<file path="src/rtl/mem_port_arbiter.sv">
// Arbitrates one fixed-latency, single-ported memory between an instruction-fetch port and a data port.
// Optional build macro ARB_ROUND_ROBIN_EN replaces data-priority/starvation arbitration with round-robin.
module mem_port_arbiter #(
  parameter int ADDR_WIDTH   = 32,
  parameter int DATA_WIDTH   = 32,
  parameter int MEM_LATENCY  = 1,
  parameter int STARVE_LIMIT = 4
) (
  input  logic                  clk,
  input  logic                  reset,
  input  logic                  i_req,
  input  logic [ADDR_WIDTH-1:0] i_addr,
  output logic                  i_ack,
  output logic [DATA_WIDTH-1:0] i_rdata,
  input  logic                  d_req,
  input  logic                  d_rw,
  input  logic [ADDR_WIDTH-1:0] d_addr,
  input  logic [DATA_WIDTH-1:0] d_wdata,
  output logic                  d_ack,
  output logic [DATA_WIDTH-1:0] d_rdata,
  output logic                  m_en,
  output logic                  m_rw,
  output logic [ADDR_WIDTH-1:0] m_addr,
  output logic [DATA_WIDTH-1:0] m_wdata,
  input  logic [DATA_WIDTH-1:0] m_rdata,
  output logic                  busy,
  output logic [1:0]            o_dbg_state
);

  // Handshake: a requester raises req (level) with stable fields and holds it until its one-cycle ack;
  // req still high in the IDLE cycle after that ack is a new transaction. Dropping req early never cancels.

  typedef enum logic [1:0] {
    S_IDLE  = 2'd0,
    S_ISSUE = 2'd1,
    S_WAIT  = 2'd2,
    S_DONE  = 2'd3
  } state_t;

  state_t r_state, w_state_nxt;
  logic [3:0] r_wait_cnt, w_wait_cnt_nxt;

  logic                  r_own_d;
  logic                  r_rw;
  logic                  w_issue;
  logic                  w_grant_d;
  logic                  w_sel_rw;
  logic [ADDR_WIDTH-1:0] w_sel_addr;
  logic [DATA_WIDTH-1:0] w_sel_wdata;

`ifdef ARB_ROUND_ROBIN_EN
  logic r_last_d;
  assign w_grant_d = d_req & (~i_req | ~r_last_d);
`else
  logic [3:0] r_starve;
  assign w_grant_d = d_req & (~i_req | (r_starve != 4'(STARVE_LIMIT)));
`endif

  assign w_issue     = (r_state == S_IDLE) & (i_req | d_req);
  assign w_sel_rw    = w_grant_d & d_rw;
  assign w_sel_addr  = w_grant_d ? d_addr : i_addr;
  assign w_sel_wdata = w_grant_d ? d_wdata : '0;
  assign o_dbg_state = r_state;

  always_ff @(posedge clk) begin
    if (reset) begin
      r_state    <= S_IDLE;
      r_wait_cnt <= '0;
    end else begin
      r_state    <= w_state_nxt;
      r_wait_cnt <= w_wait_cnt_nxt;
    end
  end

  // WAIT spans MEM_LATENCY cycles so the edge entering DONE is the one where m_rdata is valid.
  always_comb begin
    w_state_nxt    = r_state;
    w_wait_cnt_nxt = r_wait_cnt;
    case (r_state)
      S_IDLE:  if (w_issue) w_state_nxt = S_ISSUE;
      S_ISSUE: begin
        w_state_nxt    = S_WAIT;
        w_wait_cnt_nxt = 4'(MEM_LATENCY);
      end
      S_WAIT: begin
        if (r_wait_cnt == 4'd1) w_state_nxt = S_DONE;
        else                    w_wait_cnt_nxt = r_wait_cnt - 4'd1;
      end
      S_DONE:  w_state_nxt = S_IDLE;
      default: w_state_nxt = S_IDLE;
    endcase
  end

  always_ff @(posedge clk) begin
    if (reset) begin
      busy    <= 1'b0;
      m_en    <= 1'b0;
      m_rw    <= 1'b0;
      m_addr  <= '0;
      m_wdata <= '0;
      i_ack   <= 1'b0;
      d_ack   <= 1'b0;
      i_rdata <= '0;
      d_rdata <= '0;
      r_own_d <= 1'b0;
      r_rw    <= 1'b0;
`ifdef ARB_ROUND_ROBIN_EN
      r_last_d <= 1'b0;
`else
      r_starve <= '0;
`endif
    end else begin
      busy    <= (w_state_nxt != S_IDLE);
      // The m_* registers double as the grant-time latch of the winner's request fields.
      m_en    <= w_issue;
      m_rw    <= w_issue & w_sel_rw;
      m_addr  <= w_issue ? w_sel_addr : '0;
      m_wdata <= w_issue ? w_sel_wdata : '0;
      i_ack   <= (w_state_nxt == S_DONE) & ~r_own_d;
      d_ack   <= (w_state_nxt == S_DONE) & r_own_d;
      if (w_issue) begin
        r_own_d <= w_grant_d;
        r_rw    <= w_sel_rw;
`ifdef ARB_ROUND_ROBIN_EN
        r_last_d <= w_grant_d;
`else
        if (!w_grant_d)                                  r_starve <= '0;
        else if (i_req && r_starve != 4'(STARVE_LIMIT))  r_starve <= r_starve + 4'd1;
`endif
      end
      if ((w_state_nxt == S_DONE) && !r_rw) begin
        if (r_own_d) d_rdata <= m_rdata;
        else         i_rdata <= m_rdata;
      end
    end
  end

endmodule

</file>
<file path="config.mk">
export PLATFORM = ihp-sg13g2
export DESIGN_NAME = mem_port_arbiter
export DESIGN_NICKNAME = d
export VERILOG_FILES = /design/src/rtl/mem_port_arbiter.sv
export SDC_FILE = /design/constraint.sdc
export NUM_CORES = 1
export LEC_CHECK = 0
export ABC_CLOCK_PERIOD_IN_PS = 1200
export BUFFER_PORTS_ARGS = -buffer_cell sg13g2_buf_2
export CAP_MARGIN = 15
export CORE_AREA = 18 18 179 246
export CTS_CLUSTER_DIAMETER = 120
export DETAILED_ROUTE_END_ITERATION = 8
export DIE_AREA = 0 0 197 264
export PLACE_DENSITY = 0.65
export SLEW_MARGIN = 20
export SYNTH_ARGS = -nofsm -noshare
export SYNTH_HDL_FRONTEND = slang
export SYNTH_SLANG_ARGS = --single-unit
</file>
<file path="constraint.sdc">
create_clock -name clk -period 1.2 [get_ports clk]
set_input_delay 0.12 -clock clk [delete_from_list [all_inputs] [get_ports clk]]
set_output_delay 0.12 -clock clk [all_outputs]
set_load 0.02 [all_outputs]
</file>
# Word-level counts from Yosys, hierarchy flattened
# Cells that the tools add are included.
dict set report word_totals {
  input_bits 133
  latchBits 0
  ram_bits 0
  n_memories 0
  romBits 0
  out_inout_bits 135
  regBits 145
}
dict set report op_classes {
  eq_ne 8
  n_reduce_logical 12
  n_mul 0
  bitwise_logic 12
  shifts 0
  n_lt_le_gt_ge 0
  div 0
  mux 8
  add_sub_neg 2
}
# cell count
set ops {}
lappend ops {{2-to-1 mux 32 bit} 1}
lappend ops {{2-to-1 mux 4 bit} 3}
lappend ops {{case mux 2 bit (4 select lines)} 1}
lappend ops {{case mux 4 bit (2 select lines)} 1}
lappend ops {{AND reduction 2 bit} 4}
lappend ops {{bitwise AND 1 bit} 6}
lappend ops {{== test 2 bit, second input constant} 3}
lappend ops {{adder 4 x 1 -> 4 bit, second input constant} 1}
lappend ops {{== test 4 x 1 -> 1 bit, second input constant} 1}
lappend ops {{2-to-1 mux 2 bit} 2}
lappend ops {{!= test 4 x 3 -> 1 bit, second input constant} 1}
lappend ops {{inverter 1 bit} 4}
lappend ops {{nonzero test 2 bit} 2}
lappend ops {{subtractor 4 x 1 -> 4 bit, second input constant} 1}
lappend ops {{OR reduction 3 bit} 1}
lappend ops {{== test 2 x 1 -> 1 bit, second input constant} 1}
lappend ops {{logical AND 1 bit} 2}
lappend ops {{zero test 2 bit} 1}
lappend ops {{!= test 2 x 1 -> 1 bit, second input constant} 1}
lappend ops {{!= test 2 bit, second input constant} 1}
lappend ops {{bitwise OR 1 bit} 2}
lappend ops {{OR reduction 2 bit} 1}
lappend ops {{zero test 1 bit} 1}

# Longest topological paths before layout
# Gate-level depths: netlist (run 1).
dict set report depth {
  depth_word 7
  depth_mapped 8
}

# Worst setup path before layout (run 1)
# Ideal clock, no wire load.
dict set report synth_path {
  kind {reg-to-reg}
  start {register r_state[1] (netlist: o_dbg_state[1])}
  end {register d_rdata[2]}
  period_less_slack_ps 1212
  t_required_ps 1074
  n_path_buf 3
  arrival_time_ps 1085
  setup_slack_ps -12
  path_stages_with_launch 8
  cell_sequence {dfrbpq_1 -> buf_8 -> nand3b_1 -> buf_2 -> nor4_2 -> buf_8 -> nand2_1 -> a21oi_1}
}
dict set report synth_between {
  elab_chain_cells 7
  word_cells_on_any_way 11
  cone_classes {eq/ne (4); mux (3); bitwise (1); reduce/logical (3)}
}
# item line_no
set synth_lines {}
lappend synth_lines {{start: declaration} 40} ;# state_t r_state, w_state_nxt;
lappend synth_lines {{start signal: assignment} 70} ;# r_state <= w_state_nxt;
lappend synth_lines {{zero test 2 bit} {59, 79}}
lappend synth_lines {{bitwise AND 1 bit} 59} ;# assign w_issue = (r_state == S_IDLE) & (i_req | d_req);
lappend synth_lines {{2-to-1 mux 2 bit} 80} ;# S_IDLE: if (w_issue) w_state_nxt = S_ISSUE;
lappend synth_lines {{case mux 2 bit (4 select lines) *} 79} ;# case (r_state)
lappend synth_lines {{== test 2 bit *} 131} ;# if ((w_state_nxt == S_DONE) && !r_rw) begin
lappend synth_lines {{logical AND 1 bit *} 131}
lappend synth_lines {{AND reduction 2 bit (no source line) *} --}
lappend synth_lines {{end signal: assignment} 132} ;# if (r_own_d) d_rdata <= m_rdata;
lappend synth_lines {{end: declaration} 20} ;# output logic [DATA_WIDTH-1:0] d_rdata,
# Every way passes the cells marked *; elsewhere a longest branch is shown, timed or not.
# A chain may end at the register's enable or synchronous reset.

# Worst setup path in the final report (run 1)
dict set report layout_path {
  start {register r_wait_cnt[1]}
  end {register i_rdata[4]}
}
dict set report layout_between {
  elab_chain_cells 6
}
# item line_no
set layout_lines {}
lappend layout_lines {{start: declaration} 41} ;# logic [3:0] r_wait_cnt, w_wait_cnt_nxt;
lappend layout_lines {{start signal: assignment} 71} ;# r_wait_cnt <= w_wait_cnt_nxt;
lappend layout_lines {{== test 4 x 1 -> 1 bit} 86} ;# if (r_wait_cnt == 4'd1) w_state_nxt = S_DONE;
lappend layout_lines {{2-to-1 mux 2 bit} 86}
lappend layout_lines {{case mux 2 bit (4 select lines)} 79}
lappend layout_lines {{== test 2 bit} 131}
lappend layout_lines {{logical AND 1 bit} 131}
lappend layout_lines {{AND reduction 2 bit (no source line)} --}
lappend layout_lines {{end signal: assignment} 133} ;# else i_rdata <= m_rdata;
lappend layout_lines {{end: declaration} 14} ;# output logic [DATA_WIDTH-1:0] i_rdata,
# No other way between the ends.

==> impl_results.rst, run 1 <==
.. list-table::
   :header-rows: 1

   * - Metric
     - Value
   * - Outcome
     - finished with violations
   * - Violations in the final reports
     - max-fanout violations
   * - Max capacitance violation total
     - 0
   * - Vias in the first global route
     - 6329
   * - Slack of the worst reg-to-reg path
     - 50 ps
   * - Number of primary I/O pins
     - 268
   * - Count of synthesis-stage warnings from yosys
     - 1
   * - Placed cell area
     - 14600 µm²
   * - Hold Slack
     - 20.4 ps
   * - Share of the cycle needed by the critical path after routing
     - 0.961
   * - End point of the critical path
     - i_rdata[4]$_SDFFE_PP0P_
   * - Number of instances in the synthesized netlist
     - 589
   * - Leading cell type by number of instances after synthesis
     - dfrbpq_1
   * - Starting DRC count in detailed routing
     - 344
   * - Sequential element share of the synthesized area
     - 0.642
   * - Drt first pass iters
     - 4
   * - CTS root buf
     - buf_8
   * - Worst EP required
     - 1440 ps
   * - Die area
     - 52000 µm²
   * - Antenna violations before repair
     - 0
   * - Startpoint class of the critical path
     - flop
   * - CTS tree
     - built
   * - Row Count
     - 60
   * - Cell area after synthesis
     - 11100 µm²
   * - Flip-flop cell with the highest count after synthesis
     - dfrbpq_1
   * - Worst setup path startpoint
     - r_wait_cnt[1]$_SDFFE_PP0P_
   * - Wire length of the first global-routing pass
     - 46100 µm
   * - Power density cells
     - 763 nW/µm²
   * - Depth of the CTS H-tree
     - 5
   * - Die X-Extent
     - 197 µm
   * - Number of non-filler instances in the completed layout
     - 1229
   * - Initial Utilization
     - 0.304
   * - Top cells by area, synth
     - dfrbpq_1, nand2_1, a21oi_1
   * - Mean instance size in the synthesized netlist
     - 18.8 µm²
   * - Ant diodes
     - 0
   * - Endpoint of the worst register-to-register path
     - i_rdata[4]$_SDFFE_PP0P_
   * - Number of distinct library cells after synthesis
     - 31
   * - Core box area
     - 36400 µm²
   * - Final HPWL DP
     - 22200 µm
   * - Arrival time reported for the critical path endpoint
     - 1390 ps
   * - Total CTS buffers
     - 49
   * - Placed Cells
     - 1028
   * - Largest net degree at the start of global routing
     - 17
   * - Synth-to-Final Area Change
     - 66.6%
   * - Average detailed-routed wire length per instance
     - 25.3 µm
   * - Maximum fanout encountered on the critical timing path
     - 6
   * - Summed area of non-filler cells in the final layout
     - 18400 µm²
   * - RePlAce Congestion
     - 0.565
   * - Portion of synthesized cell area occupied by the leading cell type
     - 0.642
   * - Average vias per placed instance
     - 5.09
   * - Wire length after detailed routing
     - 31100 µm
   * - Count of pins over their slew limit
     - 0
   * - Number of sinks handled by clock tree synthesis
     - 145
   * - Worst reg2reg startpoint
     - r_wait_cnt[1]$_SDFFE_PP0P_
   * - Worst Setup End Kind
     - flop
   * - Count of final setup violators
     - 0
   * - Most frequent cells after synthesis
     - dfrbpq_1, nand2_1, a21oi_1
   * - Total of buffers placed on input and output ports
     - 267
   * - Worst-case setup slack after placement
     - -49.1 ps
   * - DR vias
     - 6258
   * - Transition time at the pin with the least slew margin
     - 182 ps
   * - Remaining Overflow, GRT
     - 0
   * - Layout Utilization
     - 0.507
   * - Worst supply voltage drop on vdd
     - 16.5 mV
   * - GRT Util Overall
     - 0.0785
   * - Max clock buf depth
     - 3
   * - Count of endpoints failing hold in the final timing report
     - 0
   * - Final worst slack
     - 46.3 ps
   * - Synthesized flop and latch total
     - 145
   * - Fraction of final layout cells with drive strength greater than 1
     - 0.290
   * - Residual DRC count
     - 0
   * - Clk slew on worst S/H paths
     - 30 ps
   * - Max-fanout violation count
     - 1
   * - Period minus WS final
     - 1150 ps
   * - Hold WC Path Type
     - in -> reg
   * - Slew headroom
     - 0.928
   * - Logic depth of the worst register-to-register path
     - 5
   * - Nets@finish
     - 1349
   * - Static Leakage
     - 1280 nW
   * - Number of well taps
     - 0
   * - Critical setup path kind
     - reg -> reg
   * - Top achievable clock speed
     - 867 MHz
   * - Chip Height
     - 264 µm
   * - Worst-Skew Late Latency
     - 370 ps
   * - Antenna-violating nets left
     - 0
   * - Cell type contributing the most total cell area after synthesis
     - dfrbpq_1
   * - Final Skew
     - 5.55 ps
-- worst min path at each step --
stage / startpoint / depth (start not counted) / end
final: i_req / 3 / r_starve[3]$_SDFFE_PP0P_
after global routing: i_req / 3 / r_starve[3]$_SDFFE_PP0P_
after CTS: i_req / 3 / r_starve[3]$_SDFFE_PP0P_
after detailed placement: d_wdata[10] / 2 / m_wdata[10]$_SDFF_PP0_
after global placement: d_wdata[25] / 2 / m_wdata[25]$_SDFF_PP0_
after floorplan: d_rw / 1 / m_rw$_SDFF_PP0_
-- metal layers --
layer,vias to the layer above,GRT usage,wire (µm)
Metal1,3211,-,-
Metal2,2840,0.216,18000
Metal3,207,0.108,12000
Metal4,0,0.00334,1170
Metal5,-,0,0
-- area by class of cell --
type | count | area (µm²)
Fill cell | 1975 | 17900
Multi-Input combinational cell | 387 | 3380
Clock inverter | 15 | 81.6
Inverter | 6 | 32.7
Clock buffer | 49 | 1500
Timing Repair Buffer | 482 | 5290
Tie cell | 145 | 1050
Sequential cell | 145 | 7110
-- worst max-delay path, cell delays in order, from the launching register on --
cell and delay (ps):
dfrbpq_2 200, or3_1 220, or4_1 300, buf_1 160
nand2_1 80, a21oi_1 70
-- timing repair --
item                       CTS  global route
hold endpoints to repair   130             0
pin swaps                    0             4
setup endpoints to repair   43            78
setup buffers                2             6
hold buffers               129             0
gates cloned                 0             0
resized for setup            1            19
-- per-stage QoR --
| stage | total power (W) | TNS (ps) |
|---|---|---|
| final | 0.0141 | 0 |
| after global routing | 0.0145 | -299 |
| after CTS | 0.0141 | 0 |
| after detailed placement | 0.00807 | -957 |
| after global placement | 0.00806 | 0 |
| after floorplan | 0.00761 | 0 |
-- registers in the layout (all words and copies together), names as in the netlist, 2 cells and up --
name	count
d_rdata	32
i_rdata	32
m_addr	32
m_wdata	32
r_starve	4
r_wait_cnt	4
o_dbg_state	2
-- cells in the final DEF (no fill, tap or decap), types with 2 or more instances in the layout --
cell type	count
mux2_1	2
nor4_2	2
nor3_1	4
or2_1	2
buf_2	289
dlygate4sd3_1	129
o21ai_1	37
nand3_1	35
nand3b_1	3
a21oi_1	103
inv_1	21
buf_4	6
nand2b_1	2
tiehi	145
nor2b_1	4
nand2_1	136
or4_1	3
and2_1	35
nor2_1	4
buf_16	16
a21o_1	2
dfrbpq_1	141
buf_1	55
buf_8	36
dfrbpq_2	4
a22oi_1	2
nand4_1	3
-- logic make-up (layout without fill, tap and decap cells) --
family | Yosys count | after routing | share of synthesized area
buf+inv | 56 | 552 | 0.0528
other cells | 1 | 145 | 0.000656
compound gates | 145 | 145 | 0.120
flops | 145 | 145 | 0.642
xor+xnor | 1 | 1 | 0.00131
simple gates | 239 | 239 | 0.180
mux | 2 | 2 | 0.00328
-- report_power, final --
part / internal [W] / switching, W / total [W]
clock network: 0.00399 / 0.00175 / 0.00574
registers: 0.00690 / 0.0000774 / 0.00698
logic: 0.000665 / 0.000678 / 0.00134
(Power assumes the default switching activity.)
==> inputs of run 2 (changes only) <==
CELL_PAD_IN_SITES_DETAIL_PLACEMENT = 0   (was unset)
CELL_PAD_IN_SITES_GLOBAL_PLACEMENT = 1   (was unset)
PLACE_DENSITY = 0.78   (was 0.65)
==> run 2 against run 1 <==
Effect of this change:
- utilization increased by 0.17 points
- cell count decreased by 0.33%
- critical endpoint is now d_rdata[21]$_SDFFE_PP0P_
- non-clock buffer count decreased by 4
- clock-buffer cell count unchanged
- largest power group unchanged
- largest cell class unchanged
- the run still ends with max-fanout violations unresolved
- first-iteration DRC count increased by 2.9%
- highest routed layer unchanged
==> impl_results.rst, run 2 (synthesis results as in run 1) <==
.. list-table::
   :header-rows: 1

   * - Metric
     - Value
   * - Outcome
     - finished with violations
   * - Violations in the final reports
     - max-fanout violations
   * - Die area
     - 52000 µm² (unchanged)
   * - Sum of Metal4 wire segment lengths after detailed routing
     - 797 µm (-32%)
   * - Max capacitance violation total
     - 0 (unchanged)
   * - Clock power share
     - 0.409 (about the same)
   * - Top Metal Used
     - Metal4
   * - Startpoint class of the critical path
     - flop
   * - Residual DRC count
     - 0 (unchanged)
   * - Worst-case setup slack after placement
     - 3.72 ps (+52.8 ps)
   * - Core box area
     - 36400 µm² (unchanged)
   * - Synth-to-Final Area Change
     - 67.2%
   * - Proportion of power drawn by combinational gates
     - 0.095 (about the same)
   * - Internal portion of total power
     - 0.0116 W (about the same)
   * - Critical setup path kind
     - reg -> reg
   * - Ordered cell list for the critical path
     - nand3b_1 -> buf_4 -> nor4_2 -> buf_4 -> buf_2 -> nand2_1 -> a21oi_1
   * - Number of well taps
     - 0 (unchanged)
   * - Final Skew
     - 7.01 ps (+1.46 ps)
   * - Largest net degree at the start of global routing
     - 17 (unchanged)
   * - Hold WC Path Type
     - in -> reg
   * - Worst EP required
     - 1440 ps (about the same)
   * - Most common cell after layout, fill and taps aside
     - buf_2
   * - Max clock buf depth
     - 3 (unchanged)
   * - Transition time at the pin with the least slew margin
     - 187 ps (+5.16 ps)
   * - Maximum fanout encountered on the critical timing path
     - 8 (+2)
   * - Vias in the first global route
     - 6210 (-1.9%)
   * - DR vias
     - 6116 (-2.3%)
   * - Clk slew on worst S/H paths
     - 30 ps (about the same)
   * - Layout Utilization
     - 0.509 (+0.00175)
   * - Antenna-violating nets left
     - 0 (unchanged)
   * - Drt first pass iters
     - 4 (unchanged)
   * - Worst Setup End Kind
     - flop
   * - Row Count
     - 60 (unchanged)
   * - Antenna violations before repair
     - 0 (unchanged)
   * - Period minus WS final
     - 1140 ps (-11.2 ps)
   * - Share of the cycle needed by the critical path after routing
     - 0.952 (-0.00931)
   * - Proportion of power drawn by flip-flops and latches
     - 0.496 (about the same)
   * - Metal3 wire length
     - 11800 µm (-1.2%)
   * - Total routed wire length on the Metal2 layer
     - 18100 µm (+0.56%)
   * - Chip Height
     - 264 µm (unchanged)
   * - Count of final setup violators
     - 0 (unchanged)
   * - Wire length of the first global-routing pass
     - 46000 µm (-0.25%)
   * - Remaining Overflow, GRT
     - 0 (unchanged)
   * - Fraction of final layout cells with drive strength greater than 1
     - 0.291 (+0.000946)
   * - Die X-Extent
     - 197 µm (unchanged)
   * - Average detailed-routed wire length per instance
     - 25.1 µm (-1.0%)
   * - Power density cells
     - 761 nW/µm² (-0.22%)
   * - Area occupied by registers
     - 7110 µm² (about the same)
   * - Most frequent cells in the layout
     - buf_2, tiehi, dfrbpq_1, nand2_1, dlygate4sd3_1
   * - Net switching fraction of the power
     - 0.179 (+0.000193)
   * - Largest delay contributor family on the critical path
     - buffers and inverters
   * - RSZ-0062 raised after global routing
     - yes
   * - Total CTS buffers
     - 49 (unchanged)
   * - RePlAce Congestion
     - 0.544 (-3.8%)
   * - Fillcell total
     - 2022 (+2.4%)
   * - Wire length after detailed routing
     - 30700 µm (-1.4%)
   * - Switching power of the nets
     - 0.00252 W (+0.23%)
   * - Worst-Skew Late Latency
     - 370 ps (about the same)
   * - Max-fanout violation count
     - 1 (unchanged)
   * - Ant diodes
     - 0 (unchanged)
   * - Top achievable clock speed
     - 875 MHz (+0.98%)
   * - GRT Util Overall
     - 0.0780 (-0.000468)
   * - Average vias per placed instance
     - 4.99 (-1.9%)
   * - Delay of the slowest cell on the worst path
     - 200 ps (-100 ps)
   * - Multi-input gate area in the final layout
     - 3380 µm² (unchanged)
   * - Initial Utilization
     - 0.304 (unchanged)
   * - Worst supply voltage drop on vdd
     - 12.0 mV (-28%)
   * - Slew headroom
     - 0.925 (-0.00206)
   * - Count of endpoints failing hold in the final timing report
     - 0 (unchanged)
   * - Final HPWL DP
     - 22300 µm (+0.42%)
   * - Final worst slack
     - 57.5 ps (+11.2 ps)
   * - Count of pins over their slew limit
     - 0 (unchanged)
   * - Depth of the CTS H-tree
     - 5 (unchanged)
   * - Number of primary I/O pins
     - 268 (unchanged)
   * - Cell with the largest stage delay on the worst path
     - dfrbpq_2
   * - Most used cell along the critical path
     - buf_4
   * - Total of buffers placed on input and output ports
     - 267 (unchanged)
   * - Buffers & Inverters on Critical Path
     - 3 (+2)
   * - Number of sinks handled by clock tree synthesis
     - 145 (unchanged)
   * - CTS root buf
     - buf_8
   * - Nets@finish
     - 1345 (-0.30%)
   * - Static Leakage
     - 1270 nW (-0.52%)
   * - CTS tree
     - built
   * - Arrival time reported for the critical path endpoint
     - 1380 ps (about the same)
   * - Starting DRC count in detailed routing
     - 354 (+2.9%)
[run 2: changes by cell type in the layout (fill, tap and decap cells not counted), sizes merged]
| cell | previous run | this run |
|---|---|---|
| buf | 402 | 396 |
| dlygate4sd3 | 129 | 131 |
[run 2: metal layers]
layer,global-route usage,up-vias
Metal1,-,3202
Metal2,0.218,2781
Metal3,0.106,133
Metal4,0.00137,0
Metal5,0,-
[run 2: metrics by stage]
stage	total power, W	TNS [ps]	hold WS, ps	area, µm²	std cells
floorplan	0.00761	0	207	12100	733
global placement	0.00808	0	270	14700	1028
detailed placement	0.00808	0	271	14700	1028
CTS	0.0141	0	83.3	18400	1223
global route	0.0146	-104	103	18500	1225
finish	0.0141	0	83.7	18500	1225
[run 2: worst min-delay path: cells and delay by family]
family | cells | cell delay [ps]
buf+inv | 2 | 180
simple gates | 1 | 60
compound gates | 1 | 50
[run 2: path summary, 6_finish.rpt]
| kind | from | end | slack [ps] | cells past startpoint |
|---|---|---|---|---|
| max | o_dbg_state[0]$_SDFF_PP0_ | d_rdata[21]$_SDFFE_PP0P_ | 60 | 7 |
| min | d_req | r_rw$_SDFFE_PP0P_ | 80 | 4 |
| max reg2reg | o_dbg_state[0]$_SDFF_PP0_ | d_rdata[21]$_SDFFE_PP0P_ | 60 | 7 |
| min reg2reg | i_rdata[29]$_SDFFE_PP0P_ | i_rdata[29]$_SDFFE_PP0P_ | 290 | 2 |
[run 2: final cells by class]
type | instances | share of cell area
clock inverters | 15 | 0.00441
clock buffers | 49 | 0.0813
tie cells | 145 | 0.0569
multi-input cells | 387 | 0.182
repair buffers | 478 | 0.289
inverters | 6 | 0.00176
flip-flops and latches | 145 | 0.384
[run 2: repair_timing]
| action | CTS | global route |
|---|---|---|
| resized for setup | 0 | 8 |
| endpoints found under the setup margin | 0 | 73 |
| hold buffers | 131 | 0 |
| hold endpoints to repair | 134 | 0 |
| setup buffers | 0 | 2 |
[run 2: power by group through the flow]
stage	logic [W]	clock network [W]	registers, W
5_1_grt	0.00146	0.00610	0.00699
6_report	0.00134	0.00577	0.00698
4_1_cts	0.00132	0.00585	0.00698
3_5_place_dp	0.00105	0	0.00703
2_1_floorplan	0.000470	0	0.00714
3_3_place_gp	0.00105	0	0.00702
==> inputs of run 3 (changes only) <==
REMOVE_ABC_BUFFERS = 1   (was unset)
==> run 3 against run 2 <==
Effect of this change:
- the flow still finishes with violations (max-fanout violations)
- critical path depth fell by 1
- die area is the same
- fmax down 4.0%
- first-iteration DRC count fell by 19%
- final area increased by 2.5%
- combinational power increased by 9%
- largest cell class unchanged
- highest routed layer unchanged
==> impl_results.rst, run 3 (synthesis results as in run 1) <==
.. list-table::
   :header-rows: 1

   * - Metric
     - Value
   * - Average detailed-routed wire length per instance
     - 26.0 µm (+3.8%)
   * - Final sum of negative setup slack
     - 0 ps (unchanged)
   * - Most frequent cells in the layout
     - buf_2, tiehi, dfrbpq_1, dlygate4sd3_1, nand2_1
   * - RePlAce Congestion
     - 0.587 (+7.9%)
   * - Most common cell after layout, fill and taps aside
     - buf_2
   * - Top achievable clock speed
     - 840 MHz (-4.0%)
   * - Vias in the first global route
     - 6609 (+6.4%)
   * - Internal portion of total power
     - 0.0116 W (+0.56%)
   * - Period minus WS final
     - 1190 ps (+47.4 ps)
   * - Worst supply voltage drop on vdd
     - 9.04 mV (-24%)
   * - GRT Util Overall
     - 0.0825 (+0.00448)
   * - RSZ-0062 raised after global routing
     - yes
   * - Ordered cell list for the critical path
     - nand3b_1 -> or4_2 -> buf_8 -> buf_8 -> nand2_1 -> a21oi_1
   * - Hold WC Path Type
     - in -> reg
   * - Power density cells
     - 748 nW/µm² (-1.7%)
   * - Endpoint of the worst register-to-register path
     - i_rdata[22]$_SDFFE_PP0P_
   * - Number of sinks handled by clock tree synthesis
     - 145 (unchanged)
   * - Chip Height
     - 264 µm (unchanged)
   * - Number of non-filler instances in the completed layout
     - 1246 (+1.7%)
   * - Static Leakage
     - 1260 nW (-1.1%)
   * - Worst-Skew Late Latency
     - 370 ps (about the same)
   * - Total number of cells along the worst setup path
     - 6 (-1)
   * - Wire length after detailed routing
     - 32400 µm (+5.6%)
   * - Worst Hold End
     - o_dbg_state[0]$_SDFF_PP0_
   * - Cell with the largest stage delay on the worst path
     - or4_2
   * - Slew headroom
     - 0.914 (-0.0112)
   * - Count of final setup violators
     - 0 (unchanged)
   * - Delay of the slowest cell on the worst path
     - 360 ps (+160 ps)
   * - Max capacitance violation total
     - 0 (unchanged)
   * - Die X-Extent
     - 197 µm (unchanged)
   * - Transition time at the pin with the least slew margin
     - 215 ps (+28.1 ps)
   * - Ant diodes
     - 0 (unchanged)
   * - Synth-to-Final Area Change
     - 71.4%
   * - Max-fanout violation count
     - 1 (unchanged)
   * - Wire length of the first global-routing pass
     - 48300 µm (+5.0%)
   * - Min-Delay Path Depth
     - 3 (-1)
   * - Worst EP required
     - 1450 ps (about the same)
   * - Clk slew on worst S/H paths
     - 20 ps (about the same)
   * - Maximum fanout encountered on the critical timing path
     - 5 (-3)
   * - Total CTS buffers
     - 49 (unchanged)
   * - Antenna violations before repair
     - 0 (unchanged)
   * - Switching power of the nets
     - 0.00256 W (+1.7%)
   * - Violations in the final reports
     - max-fanout violations
   * - Outcome
     - finished with violations
   * - Starting DRC count in detailed routing
     - 287 (-19%)
   * - Hold Slack
     - 32.6 ps (-51.2 ps)
   * - Antenna-violating nets left
     - 0 (unchanged)
   * - Final HPWL DP
     - 23300 µm (+4.6%)
   * - Multi-input gate area in the final layout
     - 3510 µm² (+3.8%)
   * - Largest delay contributor family on the critical path
     - simple AND/OR/NAND/NOR gates
   * - Share of the cycle needed by the critical path after routing
     - 0.992 (+0.0395)
   * - Nets@finish
     - 1366 (+1.6%)
   * - Sum of Metal4 wire segment lengths after detailed routing
     - 540 µm (-32%)
   * - Number of primary I/O pins
     - 268 (unchanged)
   * - Final Skew
     - 12.9 ps (+5.92 ps)
   * - Fraction of final layout cells with drive strength greater than 1
     - 0.317 (+0.0264)
   * - Slack of the worst reg-to-reg path
     - 10 ps (-50 ps)
   * - Area occupied by registers
     - 7110 µm² (unchanged)
   * - Worst Setup End Kind
     - flop
   * - Startpoint class of the critical path
     - flop
   * - Count of pins over their slew limit
     - 0 (unchanged)
   * - Fillcell total
     - 1946 (-3.8%)
   * - Tot Pwr
     - 0.0142 W (+0.77%)
   * - Clock power share
     - 0.406 (-0.003)
   * - Max clock buf depth
     - 3 (unchanged)
   * - Placed Cells
     - 1041 (+1.3%)
   * - DR vias
     - 6198 (+1.3%)
   * - Worst reg2reg startpoint
     - o_dbg_state[0]$_SDFF_PP0_
   * - CTS root buf
     - buf_8
   * - Metal3 wire length
     - 14600 µm (+23%)
   * - Core box area
     - 36400 µm² (unchanged)
   * - Arrival time reported for the critical path endpoint
     - 1440 ps (+60 ps)
   * - Logic depth of the worst register-to-register path
     - 6 (-1)
   * - Count of endpoints failing hold in the final timing report
     - 0 (unchanged)
   * - Depth of the CTS H-tree
     - 5 (unchanged)
   * - Residual DRC count
     - 0 (unchanged)
   * - Number of well taps
     - 0 (unchanged)
   * - Initial Utilization
     - 0.304 (unchanged)
   * - Hold path start
     - reset
   * - Total routed wire length on the Metal2 layer
     - 17300 µm (-4.4%)
   * - Critical setup path kind
     - reg -> reg
   * - Net switching fraction of the power
     - 0.180 (+0.00170)
   * - Remaining Overflow, GRT
     - 0 (unchanged)
   * - CTS tree
     - built
   * - Buffers & Inverters on Critical Path
     - 2 (-1)
   * - Most used cell along the critical path
     - buf_8
   * - Drt first pass iters
     - 4 (unchanged)
   * - Row Count
     - 60 (unchanged)
   * - Layout Utilization
     - 0.522 (+0.0126)
   * - Average vias per placed instance
     - 4.97 (-0.37%)
   * - Total of buffers placed on input and output ports
     - 267 (unchanged)
   * - Proportion of power drawn by flip-flops and latches
     - 0.491 (-0.005)
   * - Proportion of power drawn by combinational gates
     - 0.103 (+0.008)
   * - Die area
     - 52000 µm² (unchanged)
   * - Largest net degree at the start of global routing
     - 17 (unchanged)
## run 3: cell types whose count changed in the layout (fill, tap and decap cells not counted), moves of 2 or more
| cell | change |
|---|---|
| nand2_1 | -18 |
| nand2_2 | +18 |
| buf_1 | +15 |
| a21oi_1 | -11 |
| a21oi_2 | +11 |
| buf_8 | +7 |
| buf_16 | +2 |
| buf_2 | -2 |
| or4_1 | -2 |
| or4_2 | +2 |
## run 3: final cells by class
| type | instances | share of cell area |
|---|---|---|
| tie | 145 | 0.0555 |
| timing repair buffer | 499 | 0.300 |
| sequential | 145 | 0.375 |
| inverter | 6 | 0.00172 |
| multi-input combinational | 387 | 0.185 |
| clock inverter | 15 | 0.00430 |
| clock buffer | 49 | 0.0793 |
## run 3: what timing repair did
item / 4_1_cts / 5_1_grt
hold buffers: 130 / 0
pin swaps: 2 / 23
hold endpoints to repair: 131 / 0
resized for setup: 2 / 61
setup endpoints to repair: 12 / 96
setup buffers: 5 / 7
## run 3: power by group through the flow
| stage | clock network (W) | registers [W] | logic (W) |
|---|---|---|---|
| final | 0.00575 | 0.00697 | 0.00146 |
| after global routing | 0.00610 | 0.00698 | 0.00159 |
| after CTS | 0.00586 | 0.00697 | 0.00137 |
| after detailed placement | 0 | 0.00702 | 0.00110 |
| after global placement | 0 | 0.00701 | 0.00109 |
| after floorplan | 0 | 0.00715 | 0.000351 |
## run 3: per-layer routing
layer | vias to the layer above | track usage | part of all wire
Metal1 | 3253 | - | -
Metal2 | 2838 | 0.209 | 0.53
Metal3 | 107 | 0.129 | 0.45
Metal4 | 0 | 0.000943 | 0.017
Metal5 | - | 0 | 0
## run 3: worst max path at each step
stage / start / endpoint / slack [ps]
2_1_floorplan: o_dbg_state[0]$_SDFF_PP0_ / m_rw$_SDFF_PP0_ / -960
3_3_place_gp: i_req / m_wdata[0]$_SDFF_PP0_ / -20
3_5_place_dp: i_req / m_wdata[2]$_SDFF_PP0_ / -50
4_1_cts: o_dbg_state[0]$_SDFF_PP0_ / i_rdata[15]$_SDFFE_PP0P_ / 4
5_1_grt: o_dbg_state[0]$_SDFF_PP0_ / i_rdata[1]$_SDFFE_PP0P_ / -30
6_report: o_dbg_state[0]$_SDFF_PP0_ / i_rdata[22]$_SDFFE_PP0P_ / 10
## run 3: worst register-to-register path: cells and delay by family, from the launching register on
kind	cells	stage delay, ps
AND/OR/NAND/NOR	3	620
AO/OA/AOI/OAI	1	60
buffers and inverters	2	210
flip-flops	1	190
## run 3: stage by stage
stage / instance area [µm²] / setup WS (ps)
after detailed placement: 14800 / -51.7
after floorplan: 11600 / -963
after CTS: 18600 / 4.36
after global placement: 14800 / -24.5
after global routing: 19000 / -33.3
final: 19000 / 10.1
